The PDK used here is ASAP7 with modified .lib files: the timing, capacitance and power values were changed, while the .lef, .gds and wire RC files are unchanged. All results below are for the modified .lib, and differ from what the original PDK gives.

**config.mk**
```make
export PLATFORM = asap7
export DESIGN_NAME = seven_seg_scan
export DESIGN_NICKNAME = d
export VERILOG_FILES = /design/src/rtl/seg_pkg.sv /design/src/rtl/seven_seg_scan_tick_gen.sv /design/src/rtl/seven_seg_scan.sv
export SDC_FILE = /design/constraint.sdc
export NUM_CORES = 1
export LEC_CHECK = 0
export BUFFER_PORTS_ARGS = -buffer_cell BUFx2_ASAP7_75t_R
export CAP_MARGIN = 20
export CELL_PAD_IN_SITES_DETAIL_PLACEMENT = 1
export CELL_PAD_IN_SITES_GLOBAL_PLACEMENT = 1
export CORE_MARGIN = 1.2
export CORE_UTILIZATION = 51
export CORNER = WC
export DETAILED_ROUTE_END_ITERATION = 8
export PLACE_DENSITY = 0.89
export SLEW_MARGIN = 20
export SYNTH_ARGS = -nofsm -noshare
export SYNTH_HDL_FRONTEND = slang
export SYNTH_HIERARCHICAL = 1
export SYNTH_MINIMUM_KEEP_SIZE = 0
export SYNTH_SLANG_ARGS = --single-unit
export WC_NLDM_LIB_FILES = /design/modified/asap7sc7p5t_AO_RVT_SS_nldm_211120.lib /design/modified/asap7sc7p5t_INVBUF_RVT_SS_nldm_220122.lib /design/modified/asap7sc7p5t_OA_RVT_SS_nldm_211120.lib /design/modified/asap7sc7p5t_SIMPLE_RVT_SS_nldm_211120.lib /design/modified/asap7sc7p5t_SEQ_RVT_SS_nldm_220123.lib
```
**constraint.sdc**
```tcl
# times in ps, capacitances in fF
create_clock -name clk -period 1588 [get_ports clk]
set_input_delay 0 -clock clk [delete_from_list [all_inputs] [get_ports clk]]
set_output_delay 0 -clock clk [all_outputs]
set_load 10 [all_outputs]
```
**src/rtl/seg_pkg.sv**
```systemverilog
// Shared constants for the seven-segment display path: blank code,
// decimal-point bit position and the letter glyph codes.
package seg_pkg;

   localparam logic [4:0] BLANK_CODE = 5'b11111;
   localparam int         DP_BIT     = 4;

   localparam logic [3:0] GLYPH_H = 4'd10;
   localparam logic [3:0] GLYPH_E = 4'd11;
   localparam logic [3:0] GLYPH_L = 4'd12;
   localparam logic [3:0] GLYPH_O = 4'd13;

endpackage

```
**src/rtl/seven_seg_scan_tick_gen.sv**
```systemverilog
// Modulo-N counter that advances when en is high and pulses tc on the
// enabled cycle in which it wraps from N-1 back to 0.
module tick_gen #(
   parameter int N = 4
) (
   input  logic clk,
   input  logic rst_n,
   input  logic en,
   output logic tc
);

   localparam int W = (N > 1) ? $clog2(N) : 1;
   localparam logic [W-1:0] LAST = W'(N - 1);

   logic [W-1:0] cnt_r;

   // Counter advances only on enabled cycles and wraps at N-1.
   always_ff @(posedge clk or negedge rst_n) begin
      if (!rst_n) begin
         cnt_r <= '0;
      end else if (en) begin
         if (cnt_r == LAST) begin
            cnt_r <= '0;
         end else begin
            cnt_r <= cnt_r + W'(1);
         end
      end
   end

   assign tc = en && (cnt_r == LAST);

endmodule

```
**src/rtl/seven_seg_scan.sv**
```systemverilog
// Time-multiplexed scan driver: shadows a frame of 5-bit digit codes and
// walks the digits at a fixed slot rate, with per-digit enable and blink.
module seven_seg_scan
   import seg_pkg::*;
#(
   parameter int NUM_DIGITS = 8,
   parameter int SCAN_DIV   = 100000,
   parameter int BLINK_DIV  = 256
) (
   input  logic                    clk,
   input  logic                    rst_n,
   input  logic [5*NUM_DIGITS-1:0] frame,
   input  logic                    load,
   input  logic [NUM_DIGITS-1:0]   digit_en,
   input  logic [NUM_DIGITS-1:0]   blink_mask,
   output logic [4:0]              seg_code,
   output logic [NUM_DIGITS-1:0]   an,
   output logic                    slot_tick
);

   localparam int IW = $clog2(NUM_DIGITS);
   localparam logic [IW-1:0] LAST_IDX = IW'(NUM_DIGITS - 1);

   logic [5*NUM_DIGITS-1:0] frame_r;
   logic [NUM_DIGITS-1:0]   en_r;
   logic [NUM_DIGITS-1:0]   blink_r;
   logic [IW-1:0]           idx_r;
   logic                    phase_r;

   logic                    slot_tick_s;
   logic                    blink_wrap_s;
   logic                    vis_s;
   logic [4:0]              code_s;
   logic [NUM_DIGITS-1:0]   sel_s;

   tick_gen #(.N(SCAN_DIV)) u_prescaler (
      .clk   (clk),
      .rst_n (rst_n),
      .en    (1'b1),
      .tc    (slot_tick_s)
   );

   tick_gen #(.N(BLINK_DIV)) u_blink_div (
      .clk   (clk),
      .rst_n (rst_n),
      .en    (slot_tick_s),
      .tc    (blink_wrap_s)
   );

   assign slot_tick = slot_tick_s;

   // Shadow capture: display logic reads only these, so a frame never tears.
   always_ff @(posedge clk or negedge rst_n) begin
      if (!rst_n) begin
         frame_r <= {NUM_DIGITS{BLANK_CODE}};
         en_r    <= '0;
         blink_r <= '0;
      end else if (load) begin
         frame_r <= frame;
         en_r    <= digit_en;
         blink_r <= blink_mask;
      end
   end

   // Digit index and blink phase both step on the slot tick.
   always_ff @(posedge clk or negedge rst_n) begin
      if (!rst_n) begin
         idx_r   <= '0;
         phase_r <= 1'b1;
      end else begin
         if (slot_tick_s) begin
            if (idx_r == LAST_IDX) begin
               idx_r <= '0;
            end else begin
               idx_r <= idx_r + IW'(1);
            end
         end
         if (blink_wrap_s) begin
            phase_r <= ~phase_r;
         end
      end
   end

   // Visibility and select for the current slot, from shadows only.
   always_comb begin
      code_s = frame_r[32'(idx_r) * 32'd5 +: 5];
      vis_s  = en_r[idx_r] && (!blink_r[idx_r] || phase_r);
      sel_s  = {{(NUM_DIGITS-1){1'b0}}, 1'b1} << idx_r;
   end

   // Registered outputs: code and select always change on the same edge.
   always_ff @(posedge clk or negedge rst_n) begin
      if (!rst_n) begin
         seg_code <= BLANK_CODE;
         an       <= '1;
      end else if (vis_s) begin
         seg_code <= code_s;
         an       <= ~sel_s;
      end else begin
         seg_code <= BLANK_CODE;
         an       <= '1;
      end
   end

endmodule

```
**asap7_excerpts/config.mk**
```make
# Excerpt of asap7/config.mk
# A value set with ?= is a default, which the design's own settings replace.
export DONT_USE_CELLS          = *x1p*_ASAP7* *xp*_ASAP7*
export DONT_USE_CELLS          += SDF* ICG*
export MIN_ROUTING_LAYER       ?= M2
export MIN_CLK_ROUTING_LAYER   ?= M4
export MAX_ROUTING_LAYER       ?= M7
```
**asap7_excerpts/tech.lef**
```lef
# Excerpt of asap7/lef/asap7_tech_1x_201209.lef
LAYER M1
  TYPE ROUTING ;
  DIRECTION VERTICAL ;
  PITCH 0.036 ;
  WIDTH 0.018 ;
END M1
LAYER M2
  TYPE ROUTING ;
  DIRECTION HORIZONTAL ;
  WIDTH 0.018 ;
  PITCH 0.045 0.036 ;
END M2
LAYER M3
  TYPE ROUTING ;
  DIRECTION VERTICAL ;
  PITCH 0.036 ;
  WIDTH 0.018 ;
END M3
LAYER M4
  TYPE ROUTING ;
  DIRECTION HORIZONTAL ;
  PITCH 0.048 ;
  WIDTH 0.024 ;
END M4
LAYER M5
  TYPE ROUTING ;
  DIRECTION VERTICAL ;
  PITCH 0.048 ;
  WIDTH 0.024 ;
END M5
LAYER M6
  TYPE ROUTING ;
  DIRECTION HORIZONTAL ;
  PITCH 0.064 ;
  WIDTH 0.032 ;
END M6
LAYER M7
  TYPE ROUTING ;
  DIRECTION VERTICAL ;
  PITCH 0.064 ;
  WIDTH 0.032 ;
  TYPE ROUTING ;
  DIRECTION VERTICAL ;
END M7
# Excerpt of asap7/lef/asap7sc7p5t_28_R_1x_220121a.lef
SITE asap7sc7p5t
  CLASS CORE ;
  SIZE 0.054 BY 0.270 ;
END asap7sc7p5t
```
**asap7_excerpts/setRC.tcl**
```tcl
# Excerpt of asap7/setRC.tcl
# Resistance in kohm and capacitance in fF, per um of wire. Final timing uses extracted values instead.
set_layer_rc -layer M2 -resistance 4.62311E-02 -capacitance 1.84542E-01
set_layer_rc -layer M3 -resistance 3.63251E-02 -capacitance 1.53955E-01
set_layer_rc -layer M4 -resistance 2.03083E-02 -capacitance 1.89434E-01
set_layer_rc -layer M5 -resistance 1.93005E-02 -capacitance 1.71593E-01
set_layer_rc -layer M6 -resistance 1.18619E-02 -capacitance 1.76146E-01
set_layer_rc -layer M7 -resistance 1.25311E-02 -capacitance 1.47030E-01
set_wire_rc -signal -resistance 3.23151E-02 -capacitance 1.73323E-01
set_wire_rc -clock -resistance 5.13971E-02 -capacitance 1.44549E-01
```
**asap7_excerpts/modified/cells.lib**
```liberty
/* modified .lib: these are not the original PDK's values */
/* Excerpt of the modified library that the flow read. Cells: for some kinds of gate, the type with
   the most total area after synthesis (run 1). It also covers part of the worst setup path after
   synthesis (run 1). Some of that path's arcs have their delay table, with only the index points
   near the path's slews and loads. Where several tables fit an arc's edges, the slowest sets its
   delay; tables that set no delay on this path are left out. Further tables are examples, with
   their first few index points only. All files have the units and conditions of the first.
   Everything else is left out. */
/* /design/modified/asap7sc7p5t_AO_RVT_SS_nldm_211120.lib (modified) */
library (asap7sc7p5t_AO_RVT_SS_nldm_211120) {
  delay_model : table_lookup;
  capacitive_load_unit (1,ff);
  leakage_power_unit : "1pW";
  time_unit : "1ps";
  voltage_unit : "1V";
  nom_voltage : 0.63;
  lu_table_template (delay_template_7x7_x1) {
    variable_1 : input_net_transition;
    variable_2 : total_output_net_capacitance;
  }
  power_lut_template (power_template_7x7_x1) {
    variable_1 : input_transition_time;
    variable_2 : total_output_net_capacitance;
  }
  cell (AO21x1_ASAP7_75t_R) {
    area : 0.08748;
    leakage_power () {
      value : 3669.81;
    }
    pin (Y) {
      direction : output;
      function : "(A1 * A2) + (B)";
      timing () {
        related_pin : "A1";
        timing_sense : positive_unate;
        timing_type : combinational;
        cell_rise (delay_template_7x7_x1) {
          index_1 ("5, 10");
          index_2 ("0.72, 1.44");
          values ( \
            "17.4166, 21.1227", \
            "18.3078, 22.0162" \
          );
        }
      }
      internal_power () {
        related_pin : "B";
        when : "(!A1 * !A2)";
        rise_power (power_template_7x7_x1) {
          index_1 ("5, 10, 20");
          index_2 ("0.72, 1.44");
          values ( \
            "0.0809161, 0.0835705", \
            "0.0785722, 0.0813293", \
            "0.0742627, 0.0767022" \
          );
        }
      }
    }
    pin (A1) {
      direction : input;
      capacitance : 0.632842;
    }
    pin (A2) {
      direction : input;
      capacitance : 0.64975;
    }
    pin (B) {
      direction : input;
      capacitance : 0.650843;
    }
  }
}
/* /design/modified/asap7sc7p5t_INVBUF_RVT_SS_nldm_220122.lib (modified) */
library (asap7sc7p5t_INVBUF_RVT_SS_nldm_211120) {
  lu_table_template (delay_template_7x7_x1) {
    variable_1 : input_net_transition;
    variable_2 : total_output_net_capacitance;
  }
  cell (BUFx2_ASAP7_75t_R) {
    area : 0.0729;
    leakage_power () {
      value : 2564.82;
    }
    pin (Y) {
      direction : output;
      function : "A";
      timing () {
        related_pin : "A";
        timing_sense : positive_unate;
        timing_type : combinational;
        cell_rise (delay_template_7x7_x1) {
          index_1 ("5, 10");
          index_2 ("1.44, 2.88, 5.76");
          values ( \
            "14.4002, 17.5258, 23.2256", \
            "15.5195, 18.6591, 24.3002" \
          );
        }
      }
    }
    pin (A) {
      direction : input;
      capacitance : 0.62806;
    }
  }
  cell (INVx1_ASAP7_75t_R) {
    area : 0.04374;
    leakage_power () {
      value : 1188.03;
    }
    pin (Y) {
      direction : output;
      function : "!A";
      timing () {
        related_pin : "A";
        timing_sense : negative_unate;
        timing_type : combinational;
        cell_rise (delay_template_7x7_x1) {
          index_1 ("40, 80");
          index_2 ("11.52, 23.04, 46.08");
          values ( \
            "71.7735, 128.996, 243.669", \
            "83.7119, 140.753, 255.194" \
          );
        }
      }
    }
    pin (A) {
      direction : input;
      capacitance : 0.601917;
    }
  }
  cell (INVx2_ASAP7_75t_R) {
    area : 0.05832;
    pin (Y) {
      direction : output;
      function : "!A";
      timing () {
        related_pin : "A";
        timing_sense : negative_unate;
        timing_type : combinational;
        cell_fall (delay_template_7x7_x1) {
          index_1 ("80, 160, 320");
          index_2 ("1.44, 2.88");
          values ( \
            "17.9919, 24.3601", \
            "24.212, 32.9846", \
            "32.42, 44.8566" \
          );
        }
      }
    }
    pin (A) {
      direction : input;
      capacitance : 1.15373;
    }
  }
}
/* /design/modified/asap7sc7p5t_OA_RVT_SS_nldm_211120.lib (modified) */
library (asap7sc7p5t_OA_RVT_SS_nldm_211120) {
  lu_table_template (delay_template_7x7_x1) {
    variable_1 : input_net_transition;
    variable_2 : total_output_net_capacitance;
  }
  cell (OA222x2_ASAP7_75t_R) {
    area : 0.17496;
    leakage_power () {
      value : 5581.86;
    }
    pin (Y) {
      direction : output;
      function : "(A1 * B1 * C1) + (A1 * B1 * C2) + (A1 * B2 * C1) + (A1 * B2 * C2) + (A2 * B1 * C1) + (A2 * B1 * C2) + (A2 * B2 * C1) + (A2 * B2 * C2)";
      timing () {
        related_pin : "A1";
        timing_sense : positive_unate;
        timing_type : combinational;
        cell_rise (delay_template_7x7_x1) {
          index_1 ("5, 10");
          index_2 ("1.44, 2.88");
          values ( \
            "32.1727, 37.0081", \
            "33.116, 37.9317" \
          );
        }
      }
    }
    pin (A1) {
      direction : input;
      capacitance : 0.668192;
    }
    pin (A2) {
      direction : input;
      capacitance : 0.614403;
    }
    pin (B1) {
      direction : input;
      capacitance : 0.613619;
    }
    pin (B2) {
      direction : input;
      capacitance : 0.560767;
    }
    pin (C1) {
      direction : input;
      capacitance : 0.61784;
    }
    pin (C2) {
      direction : input;
      capacitance : 0.581145;
    }
  }
}
/* /design/modified/asap7sc7p5t_SIMPLE_RVT_SS_nldm_211120.lib (modified) */
library (asap7sc7p5t_SIMPLE_RVT_SS_nldm_211120) {
  lu_table_template (delay_template_7x7_x1) {
    variable_1 : input_net_transition;
    variable_2 : total_output_net_capacitance;
  }
  power_lut_template (power_template_7x7_x1) {
    variable_1 : input_transition_time;
    variable_2 : total_output_net_capacitance;
  }
  cell (AND2x2_ASAP7_75t_R) {
    area : 0.08748;
    leakage_power () {
      value : 3387.69;
    }
    pin (Y) {
      direction : output;
      function : "(A * B)";
      timing () {
        related_pin : "A";
        timing_sense : positive_unate;
        timing_type : combinational;
        cell_rise (delay_template_7x7_x1) {
          index_1 ("5, 10");
          index_2 ("1.44, 2.88");
          values ( \
            "29.4649, 35.3729", \
            "30.9497, 36.8548" \
          );
        }
      }
    }
    pin (A) {
      direction : input;
      capacitance : 0.52357;
    }
    pin (B) {
      direction : input;
      capacitance : 0.573754;
    }
  }
  cell (NAND2x1_ASAP7_75t_R) {
    area : 0.08748;
    leakage_power () {
      value : 1427.86;
    }
    pin (Y) {
      direction : output;
      function : "(!A) + (!B)";
      timing () {
        related_pin : "A";
        timing_sense : negative_unate;
        timing_type : combinational;
        cell_rise (delay_template_7x7_x1) {
          index_1 ("5, 10");
          index_2 ("0.72, 1.44");
          values ( \
            "12.6808, 16.7017", \
            "14.0737, 18.1291" \
          );
        }
      }
    }
    pin (A) {
      direction : input;
      capacitance : 1.24861;
    }
    pin (B) {
      direction : input;
      capacitance : 1.248;
    }
  }
  cell (NOR2x1_ASAP7_75t_R) {
    area : 0.08748;
    leakage_power () {
      value : 1663.61;
    }
    pin (Y) {
      direction : output;
      function : "(!A * !B)";
      internal_power () {
        related_pin : "B";
        rise_power (power_template_7x7_x1) {
          index_1 ("5, 10");
          index_2 ("0.72, 1.44");
          values ( \
            "0.17011, 0.172586", \
            "0.165549, 0.168519" \
          );
        }
      }
    }
    pin (A) {
      direction : input;
      capacitance : 1.11884;
    }
    pin (B) {
      direction : input;
      capacitance : 1.13723;
    }
  }
  cell (NOR3x1_ASAP7_75t_R) {
    area : 0.16038;
    pin (Y) {
      direction : output;
      function : "(!A * !B * !C)";
      timing () {
        related_pin : "C";
        timing_sense : negative_unate;
        timing_type : combinational;
        cell_rise (delay_template_7x7_x1) {
          index_1 ("40, 80");
          index_2 ("0.72, 1.44");
          values ( \
            "22.4193, 26.9531", \
            "25.9663, 31.2553" \
          );
        }
      }
    }
    pin (A) {
      direction : input;
      capacitance : 1.47161;
    }
    pin (B) {
      direction : input;
      capacitance : 1.42651;
    }
    pin (C) {
      direction : input;
      capacitance : 1.37282;
    }
  }
  cell (OR4x1_ASAP7_75t_R) {
    area : 0.10206;
    leakage_power () {
      value : 1260.2;
    }
    pin (Y) {
      direction : output;
      function : "(A) + (B) + (C) + (D)";
      timing () {
        related_pin : "D";
        timing_sense : positive_unate;
        timing_type : combinational;
        cell_fall (delay_template_7x7_x1) {
          index_1 ("20, 40, 80");
          index_2 ("1.44, 2.88, 5.76");
          values ( \
            "65.3627, 75.3568, 91.9097", \
            "68.5249, 78.5113, 95.0636", \
            "74.032, 84.0548, 100.703" \
          );
        }
      }
    }
    pin (A) {
      direction : input;
      capacitance : 0.581687;
    }
    pin (B) {
      direction : input;
      capacitance : 0.535374;
    }
    pin (C) {
      direction : input;
      capacitance : 0.531146;
    }
    pin (D) {
      direction : input;
      capacitance : 0.551193;
    }
  }
  cell (TIEHIx1_ASAP7_75t_R) {
    area : 0.04374;
    leakage_power () {
      value : 1.33165;
    }
    pin (H) {
      direction : output;
      function : "1";
    }
  }
  cell (XNOR2x2_ASAP7_75t_R) {
    area : 0.16038;
    pin (Y) {
      direction : output;
      function : "(A * B) + (!A * !B)";
      timing () {
        related_pin : "B";
        timing_sense : positive_unate;
        timing_type : combinational;
        when : "A";
        cell_rise (delay_template_7x7_x1) {
          index_1 ("20, 40, 80");
          index_2 ("1.44, 2.88");
          values ( \
            "35.8641, 41.6209", \
            "42.5492, 48.271", \
            "53.2334, 59.0854" \
          );
        }
      }
    }
    pin (A) {
      direction : input;
      capacitance : 1.06459;
    }
    pin (B) {
      direction : input;
      capacitance : 1.01337;
    }
  }
  cell (XOR2x2_ASAP7_75t_R) {
    area : 0.16038;
    leakage_power () {
      value : 5233.53;
    }
    pin (Y) {
      direction : output;
      function : "(A * !B) + (!A * B)";
    }
    pin (A) {
      direction : input;
      capacitance : 0.999761;
    }
    pin (B) {
      direction : input;
      capacitance : 1.06336;
    }
  }
}
/* /design/modified/asap7sc7p5t_SEQ_RVT_SS_nldm_220123.lib (modified) */
library (asap7sc7p5t_SEQ_RVT_SS_nldm_220123) {
  lu_table_template (delay_template_7x7) {
    variable_1 : input_net_transition;
    variable_2 : total_output_net_capacitance;
  }
  power_lut_template (passive_power_template_7x1) {
    variable_1 : input_transition_time;
  }
  cell (DFFASRHQNx1_ASAP7_75t_R) {
    area : 0.37908;
    leakage_power () {
      value : 6126.72;
    }
    pin (QN) {
      direction : output;
      function : "IQN";
      timing () {
        related_pin : "CLK";
        timing_sense : non_unate;
        timing_type : rising_edge;
        cell_fall (delay_template_7x7) {
          index_1 ("5, 10");
          index_2 ("1.44, 2.88, 5.76, 11.52");
          values ( \
            "95.9773, 111.167, 133.155, 168.108", \
            "97.9602, 113.153, 135.126, 170.117" \
          );
        }
      }
    }
    pin (CLK) {
      direction : input;
      capacitance : 0.620594;
      internal_power () {
        when : "(!D * !RESETN * !SETN * !QN)";
        rise_power (passive_power_template_7x1) {
          index_1 ("5, 10");
          values ( \
            "0.178305, 0.176985" \
          );
        }
      }
    }
    pin (D) {
      direction : input;
      capacitance : 0.75477;
    }
    pin (RESETN) {
      direction : input;
      capacitance : 1.00676;
    }
    pin (SETN) {
      direction : input;
      capacitance : 1.46777;
    }
    ff (IQN,IQNN) {
      clear : "!SETN";
      clocked_on : "CLK";
      next_state : "!D";
      preset : "!RESETN";
    }
  }
}
```
# results with the modified .lib
Cells and area after synthesis (run 1), for the excerpt's cell types
{"cell": "DFFASRHQNx1", "count": 98, "area_um2": 37.150}
{"cell": "AO21x1", "count": 66, "area_um2": 5.774}
{"cell": "NOR2x1", "count": 51, "area_um2": 4.461}
{"cell": "AND2x2", "count": 23, "area_um2": 2.012}
{"cell": "OA222x2", "count": 10, "area_um2": 1.750}
{"cell": "XOR2x2", "count": 10, "area_um2": 1.604}
{"cell": "NAND2x1", "count": 18, "area_um2": 1.575}
{"cell": "XNOR2x2", "count": 9, "area_um2": 1.443}
{"cell": "INVx1", "count": 29, "area_um2": 1.268}
{"cell": "OR4x1", "count": 12, "area_um2": 1.225}
{"cell": "BUFx2", "count": 16, "area_um2": 1.166}
{"cell": "NOR3x1", "count": 1, "area_um2": 0.160}
{"cell": "TIEHIx1", "count": 3, "area_um2": 0.131}
{"cell": "INVx2", "count": 2, "area_um2": 0.117}
{"cell": "other types (14)", "count": 60, "area_um2": 6.707}
{"cell": "total", "count": 408, "area_um2": 66.543}

Cell delays on the worst setup path before layout (run 1)
OpenSTA, ideal clock, no wires.
{"block": "synth_path_start", "path_kind": "reg-to-reg", "launch_clock_arrival_ps": 0.0}
{"cell": "DFFASRHQNx1", "arc": "CLK to QN", "edges": "rise to fall", "in_slew_ps": 0.0, "fanout": 5, "load_fF": 3.92, "arc_delay_ps": 117.1, "t_out_ps": 117.1}
{"cell": "OR4x1", "arc": "A to Y", "edges": "fall to fall", "in_slew_ps": 74.7, "fanout": 7, "load_fF": 3.62, "arc_delay_ps": 86.0, "t_out_ps": 203.1}
{"cell": "OR2x2", "arc": "B to Y", "edges": "fall to fall", "in_slew_ps": 51.4, "fanout": 3, "load_fF": 2.70, "arc_delay_ps": 51.9, "t_out_ps": 255.0}
{"cell": "OR4x1", "arc": "A to Y", "edges": "fall to fall", "in_slew_ps": 24.3, "fanout": 7, "load_fF": 4.32, "arc_delay_ps": 77.4, "t_out_ps": 332.5}
{"cell": "INVx1", "arc": "A to Y", "edges": "fall to rise", "in_slew_ps": 57.2, "fanout": 6, "load_fF": 14.79, "arc_delay_ps": 93.1, "t_out_ps": 425.6}
{"cell": "INVx2", "arc": "A to Y", "edges": "rise to fall", "in_slew_ps": 166.9, "fanout": 3, "load_fF": 2.15, "arc_delay_ps": 29.0, "t_out_ps": 454.6}
{"cell": "OR4x1", "arc": "D to Y", "edges": "fall to fall", "in_slew_ps": 33.8, "fanout": 5, "load_fF": 3.70, "arc_delay_ps": 82.3, "t_out_ps": 536.8}
{"cell": "OR4x1", "arc": "D to Y", "edges": "fall to fall", "in_slew_ps": 52.1, "fanout": 2, "load_fF": 2.43, "arc_delay_ps": 77.0, "t_out_ps": 613.9}
{"cell": "NOR3x1", "arc": "C to Y", "edges": "fall to rise", "in_slew_ps": 40.1, "fanout": 1, "load_fF": 1.01, "arc_delay_ps": 24.3, "t_out_ps": 638.2}
{"cell": "XNOR2x2", "arc": "B to Y", "edges": "rise to rise", "in_slew_ps": 33.1, "fanout": 1, "load_fF": 0.75, "arc_delay_ps": 37.5, "t_out_ps": 675.7}
{"block": "synth_path_end", "arrival_ps": 675.7, "t_required_ps": 1550.7, "slack_ps": 875.0}

# results with the modified .lib
==> qor.csv, run 1 <==
stage;metric;value;unit
yosys;synth_ff_type;DFFASRHQNx1;
yosys;synth.top_cell.area_share;55.83;%
yosys;synth_cell_types;28;
placed_design;dp.cells;643;
yosys;synthCells;408;
die;initial_core_util;53.01;%
clock_network;cts_buffers;9;
placed_design;hpwl;926.1;µm
clock_network;cts.htree.levels;3;
clock_network;cts_buffer_depth;2;
die;ios;73;
placed_design;port_buffers;72;
yosys;synth_top_cells_by_area;DFFASRHQNx1 (56%), AO21x1 (8.7%), NOR2x1 (6.7%);
run_status;status;aborted with a tool error;
placed_design;gp_congestion;0.5220;
global_routing;grt_max_degree;68;
die;die-width;13.82;µm
yosys;syn-cell-area;66.54;µm²
clock_network;cts_setup_buffers;0;
yosys;ys_seq_area_share;55.83;%
run_status;error_line;[ERROR DPL-0033] detailed placement checks failed during check placement.;
yosys;synth_area_per_cell;0.1631;µm²
die;fp-row-count;41;
run_status;lastStage;5_1_grt;
yosys;yosys_register_bits;98;
yosys;synth_most_common_cell;DFFASRHQNx1;
yosys;async_reset_ff_share;100.0;%
yosys;synth_top_area_cell;DFFASRHQNx1;
clock_network;cts-resized-gates;0;
yosys;yosysWarnings;34;
clock_network;ctsRootBufferMaster;BUFx4;
yosys;synthTopCellsByCount;DFFASRHQNx1 (98), AO21x1 (66), NOR2x1 (51), INVx1 (29), AND2x2 (23);
die;die_h;13.82;µm
clock_network;cts_sinks;98;
-- metrics by stage --
step / worst slack [ps] / instance area, µm² / hold WS [ps] / utilization, %
2_1_floorplan: 875.0 / 70.79 / -45.84 / -
3_3_place_gp: 905.6 / 77.14 / 15.99 / 61.45
3_5_place_dp: 893.0 / 77.14 / 16.37 / 61.45
4_1_cts: 888.0 / 88.75 / -50.86 / 70.70
-- logic make-up after synthesis --
logic type / synth area share (%)
flip-flops: 55.83
other: 0.1972
AO/OA/AOI/OAI: 16.02
buffers and inverters: 4.667
AND/OR/NAND/NOR: 18.71
XOR/XNOR: 4.579
-- what timing repair did --
| action | 4_1_cts |
|---|---|
| hold buffers | 135 |
| setup endpoints to repair | 0 |
| endpoints found under the hold margin | 85 |
==> run 2: changes to the inputs <==
Settings changed: CELL_PAD_IN_SITES_DETAIL_PLACEMENT 1 to unset, CELL_PAD_IN_SITES_GLOBAL_PLACEMENT 1 to unset, CORE_UTILIZATION 51 to 40, PLACE_DENSITY 0.89 to unset, PLACE_DENSITY_LB_ADDON set to 0.15.
# results with the modified .lib
==> run 2 against run 1 <==
Synthesized cell count did not move. Synthesized area did not move. The flow now finishes, with violations (negative hold slack).
==> qor.csv, run 2 <==
stage;metric;value;unit;change
global_routing;grt_pass1_vias;4615;;
sta;timing.final.crit_share;44.00;%;
power_and_ir_drop;pwr-share-comb;30.5;%;
yosys;synthCells;408;;unchanged
die;initial_core_util;40.80;%;-12 points
sta;fin_setup_tns;0;ps;
sta;max_freq;1431;MHz;
route;wire_per_inst;1.634;µm;
clock_network;cts.htree.levels;3;;unchanged
sta;skew;5.239;ps;
cells_and_area;largestRegisters;frame_r: 40 flops, u_prescaler/cnt_r: 17 flops;;
cells_and_area;layout_common_cells;BUFx2 (304), TIEHIx1 (100), DFFASRHQNx1 (98);;
worst_setup_path;cp.arrival;726;ps;
placed_design;dp.cells;655;;+1.9%
cells_and_area;final_common_cell;BUFx2;;
die;fp-row-count;47;;+15%
placed_design;gp_congestion;0.5432;;+4.1%
clock_network;cts_sinks;98;;unchanged
clock_network;ctsRootBufferMaster;BUFx4;;
power_and_ir_drop;p_seq_share;40.4;%;
sta;setup_viol;0;;
sta;holdWs;-1.600;ps;
route;routed_wl;1.471;mm;
run;maxCapViolCount;0;;
clock_network;cts_buffer_depth;2;;unchanged
worst_setup_path;crit_type;reg2reg;;
worst_setup_path;path_cells;OR4x1, OR2x2, OR4x1, INVx1, INVx2, OR4x1, OR4x1, NOR3x1, XNOR2x2;;
power_and_ir_drop;ir_drop;0.5401;mV;
yosys;synth_cell_types;28;;unchanged
yosys;synth_most_common_cell;DFFASRHQNx1;;
route;dr.first_iter.drc_count;178;;
cells_and_area;utilization;58.82;%;
yosys;yosys_register_bits;98;;unchanged
yosys;synth_top_cells_by_area;DFFASRHQNx1 (56%), AO21x1 (8.7%), NOR2x1 (6.7%);;
run_status;failed_checks;negative hold slack;;
route;first_pass_iters;4;;
worst_setup_path;cp_max_fo;7;;
placed_design;hpwl;882.5;µm;-4.7%
die;core_area;163.1;µm²;
worst_setup_path;start_kind;flop;;
run_status;status;complete, but fails checks;;
global_routing;gr-usage-all-layers;7.309;%;
worst_setup_path;crit_required;1616;ps;
hold_path;hold_path.class;in2async;;
yosys;synthTopCellsByCount;DFFASRHQNx1 (98), AO21x1 (66), NOR2x1 (51), INVx1 (29), AND2x2 (23);;
global_routing;grt_max_degree;66;;
die;ios;73;;unchanged
power_and_ir_drop;swShare;36.21;%;
worst_setup_path;cp-end-kind;flop;;
sta;period_minus_slack;698.7;ps;
cells_and_area;n_antenna_cell;0;;
die;die_h;15.30;µm;+11%
cells_and_area;syn2layout_area_growth;44.17;%;
global_routing;grt_pass1_wl;2.209;mm;
sta;slew_violations;0;;
placed_design;port_buffers;72;;unchanged
clock_network;cts_setup_buffers;0;;unchanged
yosys;synth_ff_type;DFFASRHQNx1;;
sta;rsz0062_at_grt;false;;
power_and_ir_drop;p_leak;1319;nW;
cells_and_area;largest_reg_flops;40;;
sta;finalHoldViolCount;3;;
yosys;ys_seq_area_share;55.83;%;unchanged
yosys;synth_area_per_cell;0.1631;µm²;unchanged
worst_setup_path;path_buf_inv;2;;
route;ant_nets;0;;
route;drc;0;;
cells_and_area;final_layout_size_suffix_gt1_share;49.01;%;
cells_and_area;largest_register;frame_r;;
worst_setup_path;rr_worst_depth;9;;
power_and_ir_drop;total_power;0.1332;mW;
route;vias;5280;;
yosys;async_reset_ff_share;100.0;%;unchanged
sta;worstMarginPinSlew;216.4;ps;
cells_and_area;nNetsFinal;860;;
clock_network;cts_buffers;9;;unchanged
yosys;synth.top_cell.area_share;55.83;%;unchanged
power_and_ir_drop;p_sw;0.04823;mW;
power_and_ir_drop;power.density;1388;nW/µm²;
die;dieArea;234.0;µm²;
worst_setup_path;cp_common_cell;OR4x1;;
worst_setup_path;cp.depth;9;;
clock_network;clkTransAtPathRegs;31;ps;
clock_network;clk-insertion-delay-late;59;ps;
die;die-width;15.30;µm;+11%
yosys;synth_top_area_cell;DFFASRHQNx1;;
worst_setup_path;cp_top_family;simple AND/OR/NAND/NOR gates;;
global_routing;gr-total-overflow;0;;
power_and_ir_drop;clock_power_share;29.1;%;
cells_and_area;instances_no_fill;900;;
yosys;yosysWarnings;34;;unchanged
sta;slew_headroom;32.36;%;
clock_network;cts_tree;done;;
worst_setup_path;slowest_stage;DFFASRHQNx1;;
power_and_ir_drop;p_int;0.08365;mW;
worst_setup_path;slowest_delay;131;ps;
yosys;syn-cell-area;66.54;µm²;unchanged
route;avgViaCountPerCell;5.867;;
[run 2: cell counts after synthesis]
No cell type changed its count.
[run 2: area by class of cell]
class                   count  area, µm²
clock buffers              15      1.633
multi-input cells         255      26.16
clock inverters             1    0.07290
inverters                  32      1.473
repair buffers            305      22.34
well taps                  94      2.741
flip-flops and latches     98      37.15
tie cells                 100      4.374
fillers                   799      67.16
[run 2: per-layer routing]
layer	wire (µm)	part of all wire [%]	global-route usage, %	vias to the layer above
M7	0	0	0	-
M6	0	0	0	0
M5	53	3.6	2.754	0
M4	109	7.4	2.300	51
M3	723	49	13.57	274
M2	584	40	17.43	2892
M1	-	-	-	2063
[run 2: repair_timing]
item,4_1_cts,5_1_grt
gates resized for setup,0,0
hold endpoints to repair,100,98
hold buffers,135,94
[run 2: metrics by stage]
step	worst slack, ps	area, µm²
after floorplan	875.0	70.79
after global placement	903.7	77.54
after detailed placement	893.0	77.54
after CTS	889.8	89.08
after global routing	871.1	95.94
final	889.3	95.94
[run 2: path summary, 6_finish.rpt]
kind                                      startpoint          to  slack [ps]
worst max-delay path            u_prescaler/cnt_r[0]     phase_r         889
worst min register to register            blink_r[5]  blink_r[5]          94
max in group asynchronous                      rst_n  frame_r[3]        1458
worst max register to register  u_prescaler/cnt_r[0]     phase_r         889
worst min-delay path                           rst_n     en_r[4]          -2
min in group clk                                load  blink_r[4]           1
[run 2: cells by family after synthesis]
| kind of cell | Yosys count | synth area share (%) |
|---|---|---|
| buffers and inverters | 52 | 4.667 |
| XOR/XNOR | 19 | 4.579 |
| other | 3 | 0.1972 |
| AND/OR/NAND/NOR | 134 | 18.71 |
| flip-flops | 98 | 55.83 |
| AO/OA/AOI/OAI | 102 | 16.02 |
[run 2: worst min-delay path, cell delays in order]
cell,delay (ps)
BUFx2,11
BUFx2,13
BUFx2,13
BUFx4,20
BUFx3,56
[run 2: power by group through the flow]
stage / registers [mW] / clock network (mW) / logic (mW)
after global placement: 0.0544 / 0 / 0.0299
final: 0.0538 / 0.0388 / 0.0406
after global routing: 0.0543 / 0.0413 / 0.0424
after detailed placement: 0.0546 / 0 / 0.0300
after CTS: 0.0538 / 0.0394 / 0.0363
after floorplan: 0.0537 / 0 / 0.0243
Power figures use the tool's default switching activity.
==> run 3: changes to the inputs <==
Settings changed: ABC_AREA set to 1.
Clock period 1588 ps to 570 ps, I/O delays scaled along.
# results with the modified .lib
==> run 3 against run 2 <==
Clock-buffer cell count is 1 lower. Maximum frequency up 46%. Sequential share of layout area fell by 5.2 points. The run now ends clean. Critical endpoint is now u_blink_div/cnt_r[4]. Combinational power grew to 3.7 times the previous value. Clock skew rose by 0.46 ps. Largest cell class is now multi-input combinational cells. Via count rose by 14%. Critical path type unchanged. First-iteration DRC count down 60%.
==> qor.csv, run 3 <==
stage;metric;value;unit;change
power_and_ir_drop;clock_power_share;27.2;%;-1.9 points
route;wire_per_inst;1.616;µm;-1.1%
power_and_ir_drop;p_int;0.2367;mW;+180%
yosys;synth.top_cell.area_share;45.27;%;-11 points
clock_network;cts_sinks;98;;unchanged
yosys;yosys_register_bits;98;;unchanged
placed_design;place_ws;91.85;ps;-801.2 ps
sta;finalHoldViolCount;0;;-3
worst_setup_path;cp_top_family;simple AND/OR/NAND/NOR gates;;
worst_setup_path;path_buf_inv;4;;+2
die;ios;73;;unchanged
yosys;synth_most_common_cell;NOR2x1;;
yosys;synth_top_cells_by_area;DFFASRHQNx1 (45%), NOR2x1 (14%), AO21x1 (6.3%);;
clock_network;cts_setup_buffers;0;;unchanged
sta;period_minus_slack;477.3;ps;-221.4 ps
die;initial_core_util;41.00;%;+0.20 points
cells_and_area;nNetsFinal;995;;+16%
cells_and_area;n_antenna_cell;0;;unchanged
clock_network;cts_buffer_depth;2;;unchanged
placed_design;hpwl;1.110;mm;+26%
sta;slew_violations;0;;unchanged
yosys;synthCells;542;;+33%
global_routing;grt_max_degree;65;;-1.5%
sta;rsz0062_at_grt;false;;
yosys;synth_cell_types;35;;+25%
power_and_ir_drop;p_sw;0.1735;mW;+260%
power_and_ir_drop;swShare;42.12;%;+5.9 points
yosys;syn-cell-area;82.07;µm²;+23%
sta;fin_setup_tns;0;ps;unchanged
yosys;ys_seq_area_share;45.27;%;-11 points
run;maxCapViolCount;0;;unchanged
yosys;synthTopCellsByCount;NOR2x1 (127), DFFASRHQNx1 (98), AO21x1 (59), OAI21x1 (42), INVx1 (38);;
route;dr.first_iter.drc_count;71;;-60%
yosys;synth_area_per_cell;0.1514;µm²;-7.2%
sta;setup_viol;0;;unchanged
sta;worstMarginPinSlew;251.1;ps;+34.65 ps
worst_setup_path;slowest_stage;DFFASRHQNx1;;
power_and_ir_drop;p_seq_share;36.7;%;-3.7 points
route;vias;6034;;+14%
placed_design;port_buffers;72;;unchanged
die;core_area;200.2;µm²;+23%
route;drc;0;;unchanged
die;die-width;16.72;µm;+9.3%
worst_setup_path;path_cells;NOR2x2, NAND3x1, INVx2, NAND3x2, INVx1, BUFx2, INVx3, NOR2x2, NAND2x2, NOR2x2, XOR2x1;;
global_routing;grt_pass1_vias;5678;;+23%
sta;skew;5.703;ps;+0.4637 ps
route;first_pass_iters;4;;unchanged
yosys;synth_top_area_cell;DFFASRHQNx1;;
global_routing;grt_pass1_wl;2.640;mm;+20%
clock_network;cts.htree.levels;3;;unchanged
cells_and_area;utilization;55.42;%;-3.4 points
route;wl_m2;648;µm;+11%
global_routing;gr-total-overflow;0;;unchanged
cells_and_area;largest_register;frame_r;;
cells_and_area;layout_common_cells;BUFx2 (314), NOR2x1 (127), TIEHIx1 (99);;
route;wl_m3;873;µm;+21%
route;m4RoutedLength;80;µm;-27%
cells_and_area;largest_reg_flops;40;;unchanged
clock_network;clkTransAtPathRegs;34;ps;+4 ps
run_status;status;completed;;
placed_design;gp_congestion;0.5348;;-1.5%
clock_network;cts_buffers;9;;unchanged
power_and_ir_drop;power.density;3712;nW/µm²;+170%
worst_setup_path;start_kind;flop;;
hold_path;hold_path.class;in2reg;;
power_and_ir_drop;p_leak;1603;nW;+21%
global_routing;gr-usage-all-layers;7.179;%;-0.13 points
sta;timing.final.crit_share;83.74;%;+40 points
clock_network;clk-insertion-delay-late;60;ps;about the same
sta;max_freq;2095;MHz;+46%
route;routed_wl;1.687;mm;+15%
yosys;synth_ff_type;DFFASRHQNx1;;
cells_and_area;final_layout_size_suffix_gt1_share;42.77;%;-6.2 points
cells_and_area;final_common_cell;BUFx2;;
worst_setup_path;cp_max_fo;7;;unchanged
worst_setup_path;crit_required;598;ps;-1017 ps
worst_setup_path;cp-end-kind;flop;;
placed_design;dpl_cell_area;92.35;µm²;+19%
clock_network;cts-resized-gates;0;;unchanged
route;avgViaCountPerCell;5.780;;-1.5%
sta;layout_setup_ws;92.70;ps;-796.6 ps
clock_network;cts_tree;done;;
sta;slew_headroom;21.54;%;-11 points
yosys;async_reset_ff_share;100.0;%;unchanged
cells_and_area;design_area;110.9;µm²;+16%
power_and_ir_drop;pwr-share-comb;36.1;%;+5.6 points
yosys;yosysWarnings;34;;unchanged
die;fp-row-count;52;;+11%
worst_setup_path;slowest_delay;143;ps;+12 ps
route;ant_nets;0;;unchanged
power_and_ir_drop;ir_drop;1.725;mV;+220%
clock_network;ctsRootBufferMaster;BUFx4;;
clock_network;cts_hold_buf;165;;+22%
cells_and_area;largestRegisters;frame_r: 40 flops, u_prescaler/cnt_r: 17 flops;;
worst_setup_path;crit_type;reg2reg;;
die;die_h;16.72;µm;+9.3%
die;dieArea;279.7;µm²;+20%
worst_setup_path;cp.arrival;506;ps;-221 ps
cells_and_area;syn2layout_area_growth;35.16;%;
worst_setup_path;cp_common_cell;NOR2x2;;
==> run 3: changes by cell type after synthesis, sizes merged, moves of 18 or more <==
| cell | delta |
|---|---|
| NOR2 | +96 |
| AND2 | -20 |
| INV | +22 |
| OAI21 | +33 |
| AOI21 | +21 |
| NAND2 | +18 |
==> run 3: kinds of logic after synthesis <==
family | Yosys count | synth area share, %
and+or+nand+nor | 215 | 27.87
AOI/OAI and AO/OA | 128 | 16.18
DFF | 98 | 45.27
buffers and inverters | 82 | 7.284
xor gates and xnor gates | 16 | 3.233
other | 3 | 0.1599
==> run 3: worst paths after layout <==
kind	start	endpoint	slack [ps]	depth (start not counted)
worst max-delay path	u_prescaler/cnt_r[1]	u_blink_div/cnt_r[4]	93	11
worst min register to register	u_blink_div/cnt_r[5]	u_blink_div/cnt_r[5]	90	1
worst min-delay path	frame[22]	frame_r[22]	2	6
worst max register to register	u_prescaler/cnt_r[1]	u_blink_div/cnt_r[4]	93	11
max in group asynchronous	rst_n	u_prescaler/cnt_r[4]	425	6
min in group asynchronous	rst_n	frame_r[27]	5	5
==> run 3: per-layer routing <==
| metal | vias to the layer above | global-route usage (%) | part of all wire (%) |
|---|---|---|---|
| M7 | - | 0 | 0 |
| M3 | 238 | 14.60 | 52 |
| M2 | 3354 | 16.18 | 38 |
| M5 | 0 | 2.944 | 5.0 |
| M6 | 0 | 0 | 0 |
| M4 | 68 | 1.350 | 4.7 |
| M1 | 2374 | - | - |
==> run 3: layout make-up <==
type                            instances  area (µm²)
Clock buffer                           14       1.662
Clock inverter                          1     0.07290
Fill cell                            1025       89.23
Inverter                               54       2.770
Multi-Input combinational cell        359       38.81
Sequential cell                        98       37.15
Tap cell                              104       3.033
Tie cell                               99       4.330
Timing Repair Buffer                  315       23.09
==> run 3: power by group through the flow <==
stage | Combinational [mW] | Clock, mW | Sequential, mW
2_1_floorplan | 0.105 | 0 | 0.153
3_3_place_gp | 0.120 | 0 | 0.154
3_5_place_dp | 0.121 | 0 | 0.154
4_1_cts | 0.142 | 0.113 | 0.151
5_1_grt | 0.155 | 0.119 | 0.153
6_report | 0.149 | 0.112 | 0.151
==> run 3: metrics by stage <==
step	std cells	total power [mW]	hold WS (ps)
after detailed placement	798	0.2746	16.45
final	1044	0.4118	1.776
after floorplan	638	0.2574	-45.84
after global routing	1044	0.4264	-0.04745
after global placement	798	0.2739	16.34
after CTS	978	0.4065	-49.82
==> run 3: worst reg2reg max path, delay by kind of cell (launching register included) <==
kind                      cells  stage delay, ps
DFF                           1             143
xor gates and xnor gates      1              38
buffers and inverters         4              98
and+or+nand+nor               6             169
